`src/rtl/router_out_arbiter.sv`:
```
// ----------------------------------------------------------------------------
// router_out_arbiter
//
// Three-input round-robin output arbiter for one 3D-NoC router port.
// Each routing channel (0 straight, 1 +3 hop, 2 local) feeds a small FIFO.
// Each cycle the output register can take a packet, and one packet is granted
// in fair rotation. The granted packet goes into a registered output stage.
//
// Ports:
//   clk        single clock, rising edge
//   reset      asynchronous active-high reset
//   in_valid   [3]        per-input valid
//   in_data    [3*WIDTH]  per-input packet, slice i = [i*WIDTH +: WIDTH]
//   in_ready   [3]        per-input ready (FIFO not full)
//   out_valid             output register holds a packet
//   out_data   [WIDTH]    registered packet
//   out_src    [2]        input index of out_data, 2'd3 when idle
//   out_ready             downstream accepts the packet
//   pkt_count  [CNT_W]    packets delivered downstream (wraps)
// ----------------------------------------------------------------------------
module router_out_arbiter #(
    parameter int WIDTH = 11,
    parameter int DEPTH = 4,
    parameter int CNT_W = 16
) (
    input  logic               clk,
    input  logic               reset,
    input  logic [2:0]         in_valid,
    input  logic [3*WIDTH-1:0] in_data,
    output logic [2:0]         in_ready,
    output logic               out_valid,
    output logic [WIDTH-1:0]   out_data,
    output logic [1:0]         out_src,
    input  logic               out_ready,
    output logic [CNT_W-1:0]   pkt_count
);

    localparam int AW = $clog2(DEPTH);
    localparam int CW = AW + 1;

    logic [WIDTH-1:0] mem_r [3][DEPTH];
    logic [AW-1:0]    wr_ptr_r [3];
    logic [AW-1:0]    rd_ptr_r [3];
    logic [CW-1:0]    cnt_r [3];
    logic [1:0]       ptr_r;
    logic             out_valid_r;
    logic [WIDTH-1:0] out_data_r;
    logic [1:0]       out_src_r;
    logic [CNT_W-1:0] pkt_count_r;

    logic [2:0]       ready_s;
    logic [2:0]       push_s;
    logic [2:0]       pop_s;
    logic [2:0]       nonempty_s;
    logic             load_s;
    logic             grant_valid_s;
    logic [1:0]       grant_s;
    logic [1:0]       cand_s;
    logic [WIDTH-1:0] grant_data_s;

    // (base + off) mod 3 for base, off in 0..2
    function automatic logic [1:0] rot_idx(input logic [1:0] base, input logic [1:0] off);
        logic [2:0] sum;
        sum = {1'b0, base} + {1'b0, off};
        if (sum >= 3'd3) begin
            sum = sum - 3'd3;
        end else begin
            sum = sum;
        end
        return sum[1:0];
    endfunction

    // FIFO status flags and handshakes; ready comes from registered count only
    always_comb begin
        ready_s    = 3'b000;
        push_s     = 3'b000;
        nonempty_s = 3'b000;
        for (int i = 0; i < 3; i++) begin
            ready_s[i]    = (cnt_r[i] != CW'(DEPTH));
            push_s[i]     = in_valid[i] && ready_s[i];
            nonempty_s[i] = (cnt_r[i] != CW'(0));
        end
    end

    assign load_s = !out_valid_r || out_ready;

    // Round-robin search: first non-empty FIFO starting at ptr_r
    always_comb begin
        grant_valid_s = 1'b0;
        grant_s       = 2'd0;
        cand_s        = 2'd0;
        for (int k = 0; k < 3; k++) begin
            cand_s = rot_idx(ptr_r, 2'(k));
            if (!grant_valid_s && nonempty_s[cand_s]) begin
                grant_valid_s = 1'b1;
                grant_s       = cand_s;
            end else begin
                grant_valid_s = grant_valid_s;
            end
        end
    end

    // Head-of-FIFO data of the granted input and per-FIFO pop strobes
    always_comb begin
        grant_data_s = mem_r[grant_s][rd_ptr_r[grant_s]];
        pop_s        = 3'b000;
        for (int i = 0; i < 3; i++) begin
            pop_s[i] = load_s && grant_valid_s && (grant_s == 2'(i));
        end
    end

    // FIFO storage; contents need no reset since counts gate every read
    always_ff @(posedge clk) begin
        for (int i = 0; i < 3; i++) begin
            if (push_s[i]) begin
                mem_r[i][wr_ptr_r[i]] <= in_data[i*WIDTH +: WIDTH];
            end
        end
    end

    // FIFO pointers and occupancy counts
    always_ff @(posedge clk or posedge reset) begin
        if (reset) begin
            for (int i = 0; i < 3; i++) begin
                wr_ptr_r[i] <= AW'(0);
                rd_ptr_r[i] <= AW'(0);
                cnt_r[i]    <= CW'(0);
            end
        end else begin
            for (int i = 0; i < 3; i++) begin
                if (push_s[i]) begin
                    wr_ptr_r[i] <= wr_ptr_r[i] + AW'(1);
                end
                if (pop_s[i]) begin
                    rd_ptr_r[i] <= rd_ptr_r[i] + AW'(1);
                end
                case ({push_s[i], pop_s[i]})
                    2'b10:   cnt_r[i] <= cnt_r[i] + CW'(1);
                    2'b01:   cnt_r[i] <= cnt_r[i] - CW'(1);
                    default: cnt_r[i] <= cnt_r[i];
                endcase
            end
        end
    end

    // Output register and rotation pointer
    always_ff @(posedge clk or posedge reset) begin
        if (reset) begin
            out_valid_r <= 1'b0;
            out_data_r  <= WIDTH'(0);
            out_src_r   <= 2'd3;
            ptr_r       <= 2'd0;
        end else if (load_s) begin
            if (grant_valid_s) begin
                out_valid_r <= 1'b1;
                out_data_r  <= grant_data_s;
                out_src_r   <= grant_s;
                ptr_r       <= rot_idx(grant_s, 2'd1);
            end else begin
                out_valid_r <= 1'b0;
                out_src_r   <= 2'd3;
            end
        end
    end

    // Delivered-packet counter, wraps naturally
    always_ff @(posedge clk or posedge reset) begin
        if (reset) begin
            pkt_count_r <= CNT_W'(0);
        end else if (out_valid_r && out_ready) begin
            pkt_count_r <= pkt_count_r + CNT_W'(1);
        end
    end

    assign in_ready  = ready_s;
    assign out_valid = out_valid_r;
    assign out_data  = out_data_r;
    assign out_src   = out_src_r;
    assign pkt_count = pkt_count_r;

endmodule

```
`config.mk`:
```
export PLATFORM = asap7
export DESIGN_NAME = router_out_arbiter
export DESIGN_NICKNAME = d
export VERILOG_FILES = /design/src/rtl/router_out_arbiter.sv
export SDC_FILE = /design/constraint.sdc
export NUM_CORES = 1
export LEC_CHECK = 0
export ABC_CLOCK_PERIOD_IN_PS = 350
export BUFFER_PORTS_ARGS = -buffer_cell BUFx2_ASAP7_75t_R
export CORE_ASPECT_RATIO = 0.5
export CORE_UTILIZATION = 45
export CORNER = TC
export CTS_CLUSTER_SIZE = 28
export DETAILED_ROUTE_END_ITERATION = 7
export SLEW_MARGIN = 20
export SYNTH_ARGS = -nofsm -noshare
export SYNTH_HDL_FRONTEND = slang
export SYNTH_SLANG_ARGS = --single-unit
export TNS_END_PERCENT = 1
```
`constraint.sdc`:
```
# times in ps, capacitances in fF
create_clock -name clk -period 350 [get_ports clk]
set_input_delay 52.5 -clock clk [delete_from_list [all_inputs] [get_ports clk]]
set_output_delay 52.5 -clock clk [all_outputs]
set_load 0.5 [all_outputs]
```
== Word level (Yosys, flattened, before mapping) ==
Memories as Yosys holds them, arrays and structs flattened.
Index checks and enable logic that the tools add are counted.
Operators by class
  magnitude comparators: 15
  mux-type cells: 39
  reduce and logical (&&, ||, !) cells: 25
  $add $sub $neg: 20
  eq/ne operators: 11
  bitwise operators: 5
Operators by type and width (number)
  44-bit two-way mux: 3
  11-bit demux with 2-bit select: 3
  11-bit two-way mux: 5
  11-bit binary-select mux with 2-bit select: 1
  2-bit two-way mux: 10
  3-bit case mux with 2 select lines: 3
  16-bit by 1-bit adder with 16-bit output (second input constant): 1
  3-bit greater-or-equal comparator (second input constant): 5
  2-bit inverter with 3-bit output: 5
  1-bit logical AND: 13
  2-bit by 1-bit adder with 2-bit output (second input constant): 6
  1-bit two-way mux: 10
  3-bit by 1-bit adder with 3-bit output (second input constant): 3
  3-bit by 2-bit greater-or-equal comparator with 1-bit output (second input constant): 3
  2-bit by 3-bit less-than comparator with 1-bit output (second input constant): 3
  3-bit by 1-bit less-than comparator with 1-bit output (second input constant): 3
  3-bit != test (second input constant): 3
  3-bit nonzero test: 3
  3-bit by 1-bit subtractor with 3-bit output (second input constant): 3
  2-bit by 1-bit equality test with 1-bit output (second input constant): 4
  2-bit equality test (second input constant): 4
  2-bit subtractor (second input constant): 4
  2-bit by 1-bit adder with 3-bit output (second input constant): 2
  1-bit binary-select mux with 2-bit select: 3
  other kinds (8): 12
Word-level totals
  logic and storage cells: 130
  memories kept: 1
  output and inout port bits: 33
  memory bits (writable): 132
  input port bits: 39
  register bits after elaboration: 53
Memory list
  mem_r: depth 3, width 44, rd ports 1, clocked after Yosys merged registers in 0, write ports 3, RTL line 41  | logic [WIDTH-1:0] mem_r [3][DEPTH];

== Longest topological paths before layout ==
Gate-level depths: netlist of run 1.
  depth after elaboration: 19
  gate-level depth with buffers: 10
  mapped depth without buffers: 7

== Least setup slack after synthesis of run 1 ==
Ideal clock, no wire load.
  path kind: flip-flop to flip-flop
  start point: register cnt_r[4] (netlist name)
  end point: register cnt_r[2] (netlist name)
  arrival: 321.1 ps
  cell stages (with the launch flop): 10
  library setup time: 8.6 ps
  period minus slack after synthesis: 329.7 ps
  path buffers: 2
  required time: 341.4 ps
  setup slack: 20.3 ps
  path through: DFFASRHQNx1 > NAND3x1 > OAI21x1 > AND3x1 > BUFx3 > BUFx6f > NAND2x1 > AND3x1 > AO21x1 > XNOR2x2
Between the ends
  word-level cells in the longest chain between the ends: 14
  elaborated cells on any way between the ends: 24
  those cells by class: eq/ne (3); mux (13); reduce/logical (8)
RTL lines
  start: declaration: RTL line 44  | logic [CW-1:0] cnt_r [3];
  start signal: indexed assignment: RTL line 138  | 2'b10: cnt_r[i] <= cnt_r[i] + CW'(1);
  start signal: indexed assignment: RTL line 139  | 2'b01: cnt_r[i] <= cnt_r[i] - CW'(1);
  start signal: indexed assignment: RTL line 140  | default: cnt_r[i] <= cnt_r[i];
  3-bit nonzero test (*): RTL line 81  | nonempty_s[i] = (cnt_r[i] != CW'(0));
  1-bit binary-select mux with 2-bit select: RTL line 94  | if (!grant_valid_s && nonempty_s[cand_s]) begin
  1-bit two-way mux (implied by the code): RTL line 94
  1-bit two-way mux: RTL line 94
  1-bit logical NOT: RTL line 94
  1-bit logical AND: RTL line 94
  1-bit two-way mux: RTL line 94
  1-bit logical NOT: RTL line 94
  1-bit logical AND: RTL line 94
  2-bit two-way mux or 1-bit two-way mux (tied branches): RTL line 94
  2-bit equality test or 1-bit logical AND (tied branches): RTL line 108  | pop_s[i] = load_s && grant_valid_s && (grant_s == 2'(i));
  1-bit logical AND (*): RTL line 108
  2-bit by 1-bit equality test with 1-bit output or 2-bit equality test (tied branches): RTL line 137  | case ({push_s[i], pop_s[i]})
  3-bit case mux with 2 select lines or 2-bit nonzero test (tied branches)
Every way passes the cells marked *; elsewhere a longest branch is shown, timed or not. The select of a mux whose other input is x is not followed.
A chain may end at the register's enable or synchronous reset.

== Final worst setup path of run 1 ==
  start point: register ptr_r[1]
  end point: register out_data_r[7], in the netlist out_data[7]
Between the ends
  word-level cells in the longest chain between the ends: 19
  elaborated cells on any way between the ends: 37
  those cells by class: add/sub (5); order compare (3); mux (21); bitwise (2); reduce/logical (5); memory (1)
RTL lines
  start: declaration: RTL line 45  | logic [1:0] ptr_r;
  start signal: assignment: RTL line 158  | ptr_r <= rot_idx(grant_s, 2'd1);
  parallel branches: the longest is 19 deep, another holds 2-bit by 1-bit adder with 3-bit output
  end signal: assignment: RTL line 156  | out_data_r <= grant_data_s;
  end: declaration: RTL line 47  | logic [WIDTH-1:0] out_data_r;
Several ways; the timed one is not identified. The select of a mux whose other input is x is not followed.

==> flow_summary.toml, run 1 <==
[clocking]
htree_num_levels = 4
cts_tree = "built"
clock_latency_ps = 83
cts_buffer_depth = 2
cts_buffers = 17
cts.sinks = 185
cts_resized = 0
path_clk_slew_ps = 17
cts_root_buf = "BUFx8"

[finish]
layout.nets = 1094
fin_cells = 1154
regArea_sq_um = 58.6
syn_to_final_growth_pct = 16.9
layout-drive-gt1-share_pct = 26.0
diodes = 0
multiInputGateArea_sq_um = 58.1
fillers = 1401

[place]
place_congestion = 0.563
hpwl_mm = 1.90
port_buffers = 71
placed_cells = 1090

[global_route]
grt_pass1_vias = 7697
use_m3_pct = 18.7
m2_usage_pct = 21.0
grt.total_usage_pct = 9.16
busiest_layer = "M2"
overflow = 0
grt_use_m4_pct = 2.35
grt_first_pass_wirelength_mm = 4.01
grt_max_degree = 35

[die]
io_pins = 72
dieArea_sq_um = 352
die_w_um = 25.5
rows = 43
core-area_sq_um = 273
start_util_pct = 45.7
die_h_um = 13.8

[detailed_routing]
antenna_left = 0
post_drt_wl_per_cell_um = 2.27
m3_length_mm = 1.30
drtIter0Drc = 224
firstDrtPassIters = 4
wl_m2_mm = 1.09
via_per_inst = 7.14
remaining_drc_errors = 0
vias = 8236
wl_m4_um = 168
drt_wl_total_mm = 2.62

[status]
status = "completed"

[worst_setup_path]
r2r_setup_slack_ps = 6
reg2reg_depth = 9
r2r-start = "ptr_r[1]"
crit_required_ps = 420
r2r_end = "out_data[7]"
crit_type = "register to register"
worstPathMaxFanout = 22
critPathArrivalTime_ps = 414
cp-end-kind = "register"
critPathLaunch = "ptr_r[1]"
start_kind = "register"

[sta]
finalCriticalPeriod_ps = 344
hold_viol_final = 0
fin_skew_ps = 9.07
relSlewSlack_pct = 49.7
slew_viol_final = 0
max_freq_ghz = 2.91
period_share_pct = 98.3
finalSetupTns_ps = 0
setup_viol_count_final = 0
tightest_slew_ps = 161
grt_setup_unrepaired = "no"

[power]
clockPowerShare_pct = 16.8
switching_share_pct = 35.8
power_switching_mw = 1.51
p_leak_nw = 111
combinationalPowerShare_pct = 48.7
ir_worst_vdd_uv = 10200
seq_power_share_pct = 34.5
powerDensity_nw_per_um2 = 28900
p_int_mw = 2.71

[synth]
synthFlopType = "DFFHQNx1"
synth_area_sq_um = 125
synth_cell_types = 40
syn_inst = 890
yosys_register_bits = 185
yosysWarnings = 2
async_flop_share_pct = 28.6
postSynthAreaPerCell_sq_um = 0.140
yosysSeqAreaShare_pct = 47.0

[worst_hold_path]
hp-class = "input pin to asynchronous set/reset pin"

[run]
max_cap_viol_count = 0
-- cells in the mapped netlist (3+ instances only) --
cell type / n / area, sq um
AO221x1: 32 / 4.67
NAND2x1: 39 / 3.41
BUFx2: 42 / 3.06
OAI21x1: 7 / 0.816
OAI22x1: 12 / 1.75
OR2x2: 5 / 0.437
AO32x1: 10 / 1.17
NOR2x1: 141 / 12.3
INVx1: 79 / 3.46
AO21x1: 152 / 13.3
BUFx6f: 5 / 0.729
AND3x1: 22 / 1.92
DFFHQNx1: 132 / 38.5
XNOR2x2: 27 / 4.33
OR3x1: 9 / 0.787
AOI21x1: 32 / 3.73
OA21x2: 15 / 1.53
OR4x1: 5 / 0.510
AO21x2: 9 / 0.919
DFFASRHQNx1: 53 / 20.1
XOR2x2: 4 / 0.642
AND2x2: 25 / 2.19
BUFx3: 9 / 0.787
AOI211x1: 3 / 0.525
-- worst max path at each step --
stage | slack [ps] | cells past startpoint | end
after floorplan | 20 | 9 | cnt_r[2]
after global placement | 10 | 7 | out_data[6]
after detailed placement | 8 | 7 | out_data[5]
after CTS | 1 | 7 | out_data[7]
after global routing | 2 | 9 | out_data[10]
final | 6 | 9 | out_data[7]
-- worst max-delay path, stage by stage (launching register included) --
cell and delay, ps:
DFFASRHQNx1 72, BUFx3 32, OA31x2 29, BUFx3 25, AOI21x1 25, OAI22x1 19, BUFx6f 29, AO221x1 37
AO32x1 32, AO21x2 25
-- cell usage in the layout, fill, tap and decap left out, types with 3 or more instances in the layout --
cell type and count:
AND2x2 25, AND3x1 22, AO21x1 152, AO21x2 9, AO221x1 32, AO32x1 10
AOI211x1 3, AOI21x1 32, BUFx10 4, BUFx16f 16, BUFx2 102, BUFx3 37
BUFx4f 3, BUFx6f 10, DFFASRHQNx1 53, DFFHQNx1 132, INVx1 78, NAND2x1 39
NOR2x1 141, OA21x2 15, OAI21x1 7, OAI22x1 12, OR2x2 5, OR3x1 9
OR4x1 5, TIEHIx1 53, XNOR2x2 27, XOR2x2 4
-- layout make-up --
class | instances | area share, %
tie cells | 53 | 1.59
well taps | 86 | 1.72
multi-input cells | 569 | 39.8
clock inverters | 7 | 0.950
flip-flops and latches | 185 | 40.2
clock buffers | 25 | 4.81
repair buffers | 150 | 8.55
inverters | 79 | 2.38
-- logic make-up (layout without fill, tap and decap cells) --
| group | after synthesis | count (layout) | synth area share, % |
|---|---|---|---|
| AO/OA/AOI/OAI | 280 | 281 | 23.8 |
| XOR/XNOR | 33 | 33 | 4.27 |
| buffers and inverters | 136 | 261 | 6.53 |
| flip-flops | 185 | 185 | 47.0 |
| other | 1 | 53 | 0.0351 |
| AND/OR/NAND/NOR | 255 | 255 | 18.4 |
-- stage by stage --
stage | instance area, sq um | total power, mW | util, % | hold slack, ps | setup slack [ps]
finish | 146 | 4.22 | 53.5 | 5.22 | 5.96
floorplan | 127 | 3.18 | - | 55.3 | 20.3
CTS | 146 | 4.21 | 53.4 | 0.982 | 1.23
detailed placement | 135 | 3.50 | 49.5 | 59.1 | 7.79
global route | 146 | 4.36 | 53.5 | 3.75 | 1.98
global placement | 135 | 3.49 | 49.5 | 59.2 | 10.4
-- flip-flops by register name, indices dropped and copies added, names as in the netlist --
name       cells
cnt_r          9
mem_r        132
out_data      11
out_src        2
out_valid      1
pkt_count     16
ptr_r          2
rd_ptr_r       6
wr_ptr_r       6
-- metal layers --
| metal | vias to the layer above | part of all wire (%) |
|---|---|---|
| M6 | 0 | 0 |
| M4 | 70 | 6.4 |
| M1 | 3264 | - |
| M2 | 4568 | 42 |
| M3 | 334 | 50 |
| M7 | - | 0 |
| M5 | 0 | 2.5 |
-- power groups by stage --
stage          clock network (mW)  registers, mW  logic, mW
6_report                    0.708           1.45       2.06
5_1_grt                     0.736           1.48       2.15
4_1_cts                     0.714           1.46       2.04
3_5_place_dp                    0           1.47       2.03
3_3_place_gp                    0           1.47       2.01
2_1_floorplan                   0           1.43       1.75
-- repair_timing --
action / 4_1_cts / 5_1_grt
gates cloned: 0 / 1
hold buffers: 29 / 1
endpoints found under the hold margin: 115 / 1
endpoints found under the setup margin: 7 / 8
pin swaps: 1 / 1
setup buffers: 1 / 0
No activity file was read; power rests on OpenSTA's default activity.
==> run 2, diff against run 1 <==
--- a/config.mk
+++ b/config.mk
@@ -8,7 +8,7 @@
 export ABC_CLOCK_PERIOD_IN_PS = 350
 export BUFFER_PORTS_ARGS = -buffer_cell BUFx2_ASAP7_75t_R
 export CORE_ASPECT_RATIO = 0.5
-export CORE_UTILIZATION = 45
+export CORE_UTILIZATION = 42
 export CORNER = TC
 export CTS_CLUSTER_SIZE = 28
 export DETAILED_ROUTE_END_ITERATION = 7
==> run 2 against run 1 <==
Compared with the run above:
- the run now ends with negative setup slack unresolved
- flip-flop and latch count unchanged
- non-clock buffer count up 3
- cell area about the same
- final cell count up 0.35%
- hold slack better by 1.1 ps
- critical path depth unchanged
- largest cell class unchanged
- largest power group unchanged
==> flow_summary.toml, run 2 (same netlist as run 1, synthesis figures left out) <==
[power]
p_leak_nw = 111
powerDensity_nw_per_um2 = 29300
ir_worst_vdd_uv = 7220
finalPower_mw = 4.27

[finish]
layout-drive-gt1-share_pct = 26.5
syn_to_final_growth_pct = 16.8
layout.nets = 1097
fillers = 1454
final_cell_mix = "152 x AO21x1, 141 x NOR2x1, 132 x DFFHQNx1"
diodes = 0
final_area_sq_um = 146
final_common_cell = "AO21x1"
post-route-util_pct = 50.5
largest_register_ffs = 132

[die]
die_w_um = 26.4
start_util_pct = 43.2
core-area_sq_um = 289
dieArea_sq_um = 374
io_pins = 72
die_h_um = 14.2
rows = 44

[sta]
setup_viol_count_final = 2
worst_slack_ps = -0.518
slew_viol_final = 0
grt_setup_unrepaired = "yes"
period_share_pct = 100
max_freq_ghz = 2.85
finalCriticalPeriod_ps = 351
hold_viol_final = 0
tightest_slew_ps = 129
fin_skew_ps = 7.69
relSlewSlack_pct = 59.8

[global_route]
overflow = 0
grt.total_usage_pct = 8.60
grt_max_degree = 31
grt_first_pass_wirelength_mm = 3.96
grt_pass1_vias = 7652

[detailed_routing]
wl_m4_um = 215
firstDrtPassIters = 4
via_per_inst = 7.25
drtIter0Drc = 279
vias = 8390
antenna_left = 0
m3_length_mm = 1.28
remaining_drc_errors = 0
wl_m2_mm = 1.11
post_drt_wl_per_cell_um = 2.31
drt_wl_total_mm = 2.67

[clocking]
cts_tree = "built"
cts_buffer_depth = 2
clock_latency_ps = 82
cts_root_buf = "BUFx8"
path_clk_slew_ps = 14
cts_buffers = 17
htree_num_levels = 4
cts.sinks = 185

[status]
status = "complete, but fails checks"
violations = "negative setup slack"

[worst_setup_path]
critPathArrivalTime_ps = 421
worstPathMaxFanout = 5
start_kind = "register"
crit_type = "register to register"
crit_required_ps = 420
cp-end-kind = "register"

[place]
postPlaceCellArea_sq_um = 135
port_buffers = 71
place_congestion = 0.558
hpwl_mm = 1.91

[worst_hold_path]
hp-class = "input pin to register"

[run]
max_cap_viol_count = 0
[run 2: changes by cell type in the layout (fill, tap and decap cells not counted), moves of 2 or more]
| cell | before | now |
|---|---|---|
| NAND2x2 | 0 | 2 |
| BUFx10 | 4 | 0 |
| INVx2 | 1 | 4 |
| BUFx4f | 3 | 5 |
| BUFx6f | 10 | 13 |
| CKINVDCx5p33 | 2 | 0 |
| NAND2x1 | 39 | 37 |
[run 2: stage by stage]
step / cells / setup TNS [ps] / hold slack (ps) / setup slack, ps
6_report: 1158 / -0.960 / 6.37 / -0.518
2_1_floorplan: 942 / 0 / 55.3 / 20.3
5_1_grt: 1158 / -15.5 / 1.25 / -2.61
3_3_place_gp: 1090 / 0 / 57.5 / 11.2
3_5_place_dp: 1090 / 0 / 57.8 / 8.55
4_1_cts: 1151 / 0 / 2.04 / 2.37
[run 2: area by class of cell]
class                      count  area, sq um  area share, %
clock buffer                  24         7.09           4.86
clock inverter                 7        0.598          0.410
inverter                      79         3.48           2.39
multi-input combinational    569         58.2           39.9
sequential                   185         58.6           40.2
tap                           88         2.57           1.76
tie                           53         2.32           1.59
timing repair buffer         153         12.9           8.83
[run 2: path summary, 6_finish.rpt]
| path | slack, ps | end | cells after the start | startpoint |
|---|---|---|---|---|
| worst min-delay path | 6 | mem_r[0][1] | 2 | in_data[1] |
| min in group asynchronous | 14 | pkt_count[4] | 3 | reset |
| worst max-delay path | -0.5 | out_data[4] | 9 | ptr_r[1] |
| worst min register to register | 57 | out_src[1] | 1 | out_src[1] |
| max in group asynchronous | 240 | out_data[2] | 4 | reset |
| worst max register to register | -0.5 | out_data[4] | 9 | ptr_r[1] |
[run 2: power by group]
group	switching, mW	internal (mW)	leakage, nW	total, mW
combinational	1.01	1.11	59.7	2.11
sequential	0.267	1.19	39.8	1.46
clock	0.264	0.438	11.8	0.702
[run 2: repair_timing]
action / 4_1_cts / 5_1_grt
setup buffers: 0 / 4
setup endpoints to repair: 0 / 14
hold buffers: 30 / 0
hold endpoints to repair: 116 / 0
resized for setup: 0 / 11
[run 2: critical path, cell delays in order (launching register included)]
cell,delay (ps)
DFFASRHQNx1,67
BUFx3,29
XNOR2x1,25
NAND2x2,22
AO33x2,44
OAI22x1,26
BUFx3,36
AO221x1,32
AO32x1,32
AO21x2,25
[run 2: routing by layer]
metal / GRT usage (%) / vias up / part of all wire (%)
M7: 0 / - / 0
M6: 0 / 0 / 0
M5: 2.03 / 0 / 2.4
M4: 2.45 / 74 / 8.0
M3: 17.7 / 391 / 48
M2: 19.6 / 4657 / 42
M1: - / 3268 / -
==> run 3, diff against run 2 <==
--- a/config.mk
+++ b/config.mk
@@ -5,7 +5,7 @@
 export SDC_FILE = /design/constraint.sdc
 export NUM_CORES = 1
 export LEC_CHECK = 0
-export ABC_CLOCK_PERIOD_IN_PS = 350
+export ABC_CLOCK_PERIOD_IN_PS = 370
 export BUFFER_PORTS_ARGS = -buffer_cell BUFx2_ASAP7_75t_R
 export CORE_ASPECT_RATIO = 0.5
 export CORE_UTILIZATION = 42
==> constraint.sdc (replaced) <==
# times in ps, capacitances in fF
create_clock -name clk -period 370 [get_ports clk]
set_input_delay 55.5 -clock clk [delete_from_list [all_inputs] [get_ports clk]]
set_output_delay 55.5 -clock clk [all_outputs]
set_load 0.5 [all_outputs]
==> run 3 against run 2 <==
Compared with the run above:
- critical path depth shrank 1
- largest power group unchanged
- the run now ends clean
- clock-buffer cell count is 4 lower
- cell area is 1.1% lower
==> flow_summary.toml, run 3 (same netlist as run 1, synthesis figures left out) <==
[die]
start_util_pct = 43.2
dieArea_sq_um = 374
die_w_um = 26.4
die_h_um = 14.2
io_pins = 72
core-area_sq_um = 289
rows = 44

[worst_hold_path]
min_path_cells = 2
min_from = "in_data[15]"
min_to = "mem_r[1][15]"
hp-class = "input pin to register"

[worst_setup_path]
reg2reg_depth = 8
crit_required_ps = 442
worstPathMaxFanout = 41
r2r_end = "out_data[6]"
cp-end-kind = "register"
r2r_setup_slack_ps = 6
critPathArrivalTime_ps = 436
crit_type = "register to register"
start_kind = "register"
r2r-start = "ptr_r[1]"

[clocking]
cts_root_buf = "BUFx8"
cts_resized = 0
cts.sinks = 185
htree_num_levels = 4
clock_latency_ps = 80
cts_tree = "built"
cts_buffers = 17
path_clk_slew_ps = 15
cts_buffer_depth = 2

[sta]
setup_viol_count_final = 0
relSlewSlack_pct = 49.6
finalCriticalPeriod_ps = 364
tightest_slew_ps = 161
period_share_pct = 98.3
grt_setup_unrepaired = "no"
max_freq_ghz = 2.75
fin_skew_ps = 6.53
slew_viol_final = 0
finalSetupTns_ps = 0
hold_viol_final = 0

[finish]
fillers = 1455
final_cell_mix = "152 x AO21x1, 141 x NOR2x1, 132 x DFFHQNx1"
largest_register_ffs = 132
final_common_cell = "AO21x1"
post-route-util_pct = 49.9
diodes = 0
syn_to_final_growth_pct = 15.5
layout.nets = 1068
layout-drive-gt1-share_pct = 24.2

[global_route]
grt_pass1_vias = 7610
grt_max_degree = 45
grt_first_pass_wirelength_mm = 3.85
grt.total_usage_pct = 8.27
overflow = 0

[detailed_routing]
post_drt_wl_per_cell_um = 2.21
routed.top_layer = "M5"
remaining_drc_errors = 0
via_per_inst = 7.03
firstDrtPassIters = 4
antenna_left = 0
drt_wl_total_mm = 2.49
wl_m4_um = 154
drtIter0Drc = 231
vias = 7942
m3_length_mm = 1.24
wl_m2_mm = 1.04

[power]
ir_worst_vdd_uv = 7730
power_switching_mw = 1.42
powerDensity_nw_per_um2 = 27200
switching_share_pct = 36.3
p_int_mw = 2.50
combinationalPowerShare_pct = 48.2
clockPowerShare_pct = 16.8
seq_power_share_pct = 35.0
p_leak_nw = 107

[place]
place_congestion = 0.567
hpwl_mm = 1.85
port_buffers = 71

[run]
max_cap_viol_count = 0

[status]
status = "completed"
## run 3: metal layers
layer,global-route usage [%],vias up
M6,0,0
M5,1.78,0
M4,2.51,65
M1,-,3209
M3,17.2,290
M7,0,-
M2,18.6,4378
## run 3: power groups by stage
stage	registers, mW	clock network, mW	logic (mW)
3_5_place_dp	1.39	0	1.88
6_report	1.37	0.657	1.89
2_1_floorplan	1.36	0	1.65
5_1_grt	1.39	0.682	1.98
3_3_place_gp	1.39	0	1.87
4_1_cts	1.38	0.664	1.89
## run 3: what timing repair did
| item | CTS | global route |
|---|---|---|
| hold buffers | 17 | 6 |
| endpoints found under the setup margin | 0 | 5 |
| endpoints found under the hold margin | 57 | 17 |
| setup buffers | 0 | 1 |
## run 3: stage by stage
stage               power (mW)  area [sq um]  instances  setup slack, ps  hold WS (ps)
floorplan                 3.01           127        942             40.3          55.3
global placement          3.26           133       1074             20.8          57.4
detailed placement        3.27           133       1074             17.6          57.5
CTS                       3.93           144       1123             12.6         0.288
finish                    3.92           144       1130             6.15          2.30
global route              4.05           144       1130             1.34         0.175
## run 3: final cells by class
cell class                      instances  area (sq um)  share of cell area [%]
Sequential cell                       185          58.6                    40.7
Multi-Input combinational cell        568          57.9                    40.2
Timing Repair Buffer                  125          10.3                    7.12
Clock buffer                           20          6.15                    4.27
Inverter                               79          3.47                    2.41
Clock inverter                         12          2.81                    1.95
Tap cell                               88          2.57                    1.78
Tie cell                               53          2.32                    1.61
## run 3: critical path, stage by stage (launching register included)
cell and delay [ps]:
DFFASRHQNx1 79, XNOR2x1 32, NAND2x1 26, AND3x1 43
BUFx6f 34, AOI21x1 23, AO221x1 33, AO32x1 31
AO21x2 25
## run 3: worst max-delay path by stage
stage / depth (start not counted) / to / slack [ps] / from
floorplan: 9 / cnt_r[2] / 40 / cnt_r[4]
global placement: 7 / out_data[3] / 21 / ptr_r[1]
detailed placement: 7 / out_data[7] / 18 / ptr_r[1]
CTS: 7 / out_data[5] / 13 / ptr_r[1]
global route: 8 / out_data[2] / 1 / ptr_r[1]
finish: 8 / out_data[6] / 6 / ptr_r[1]
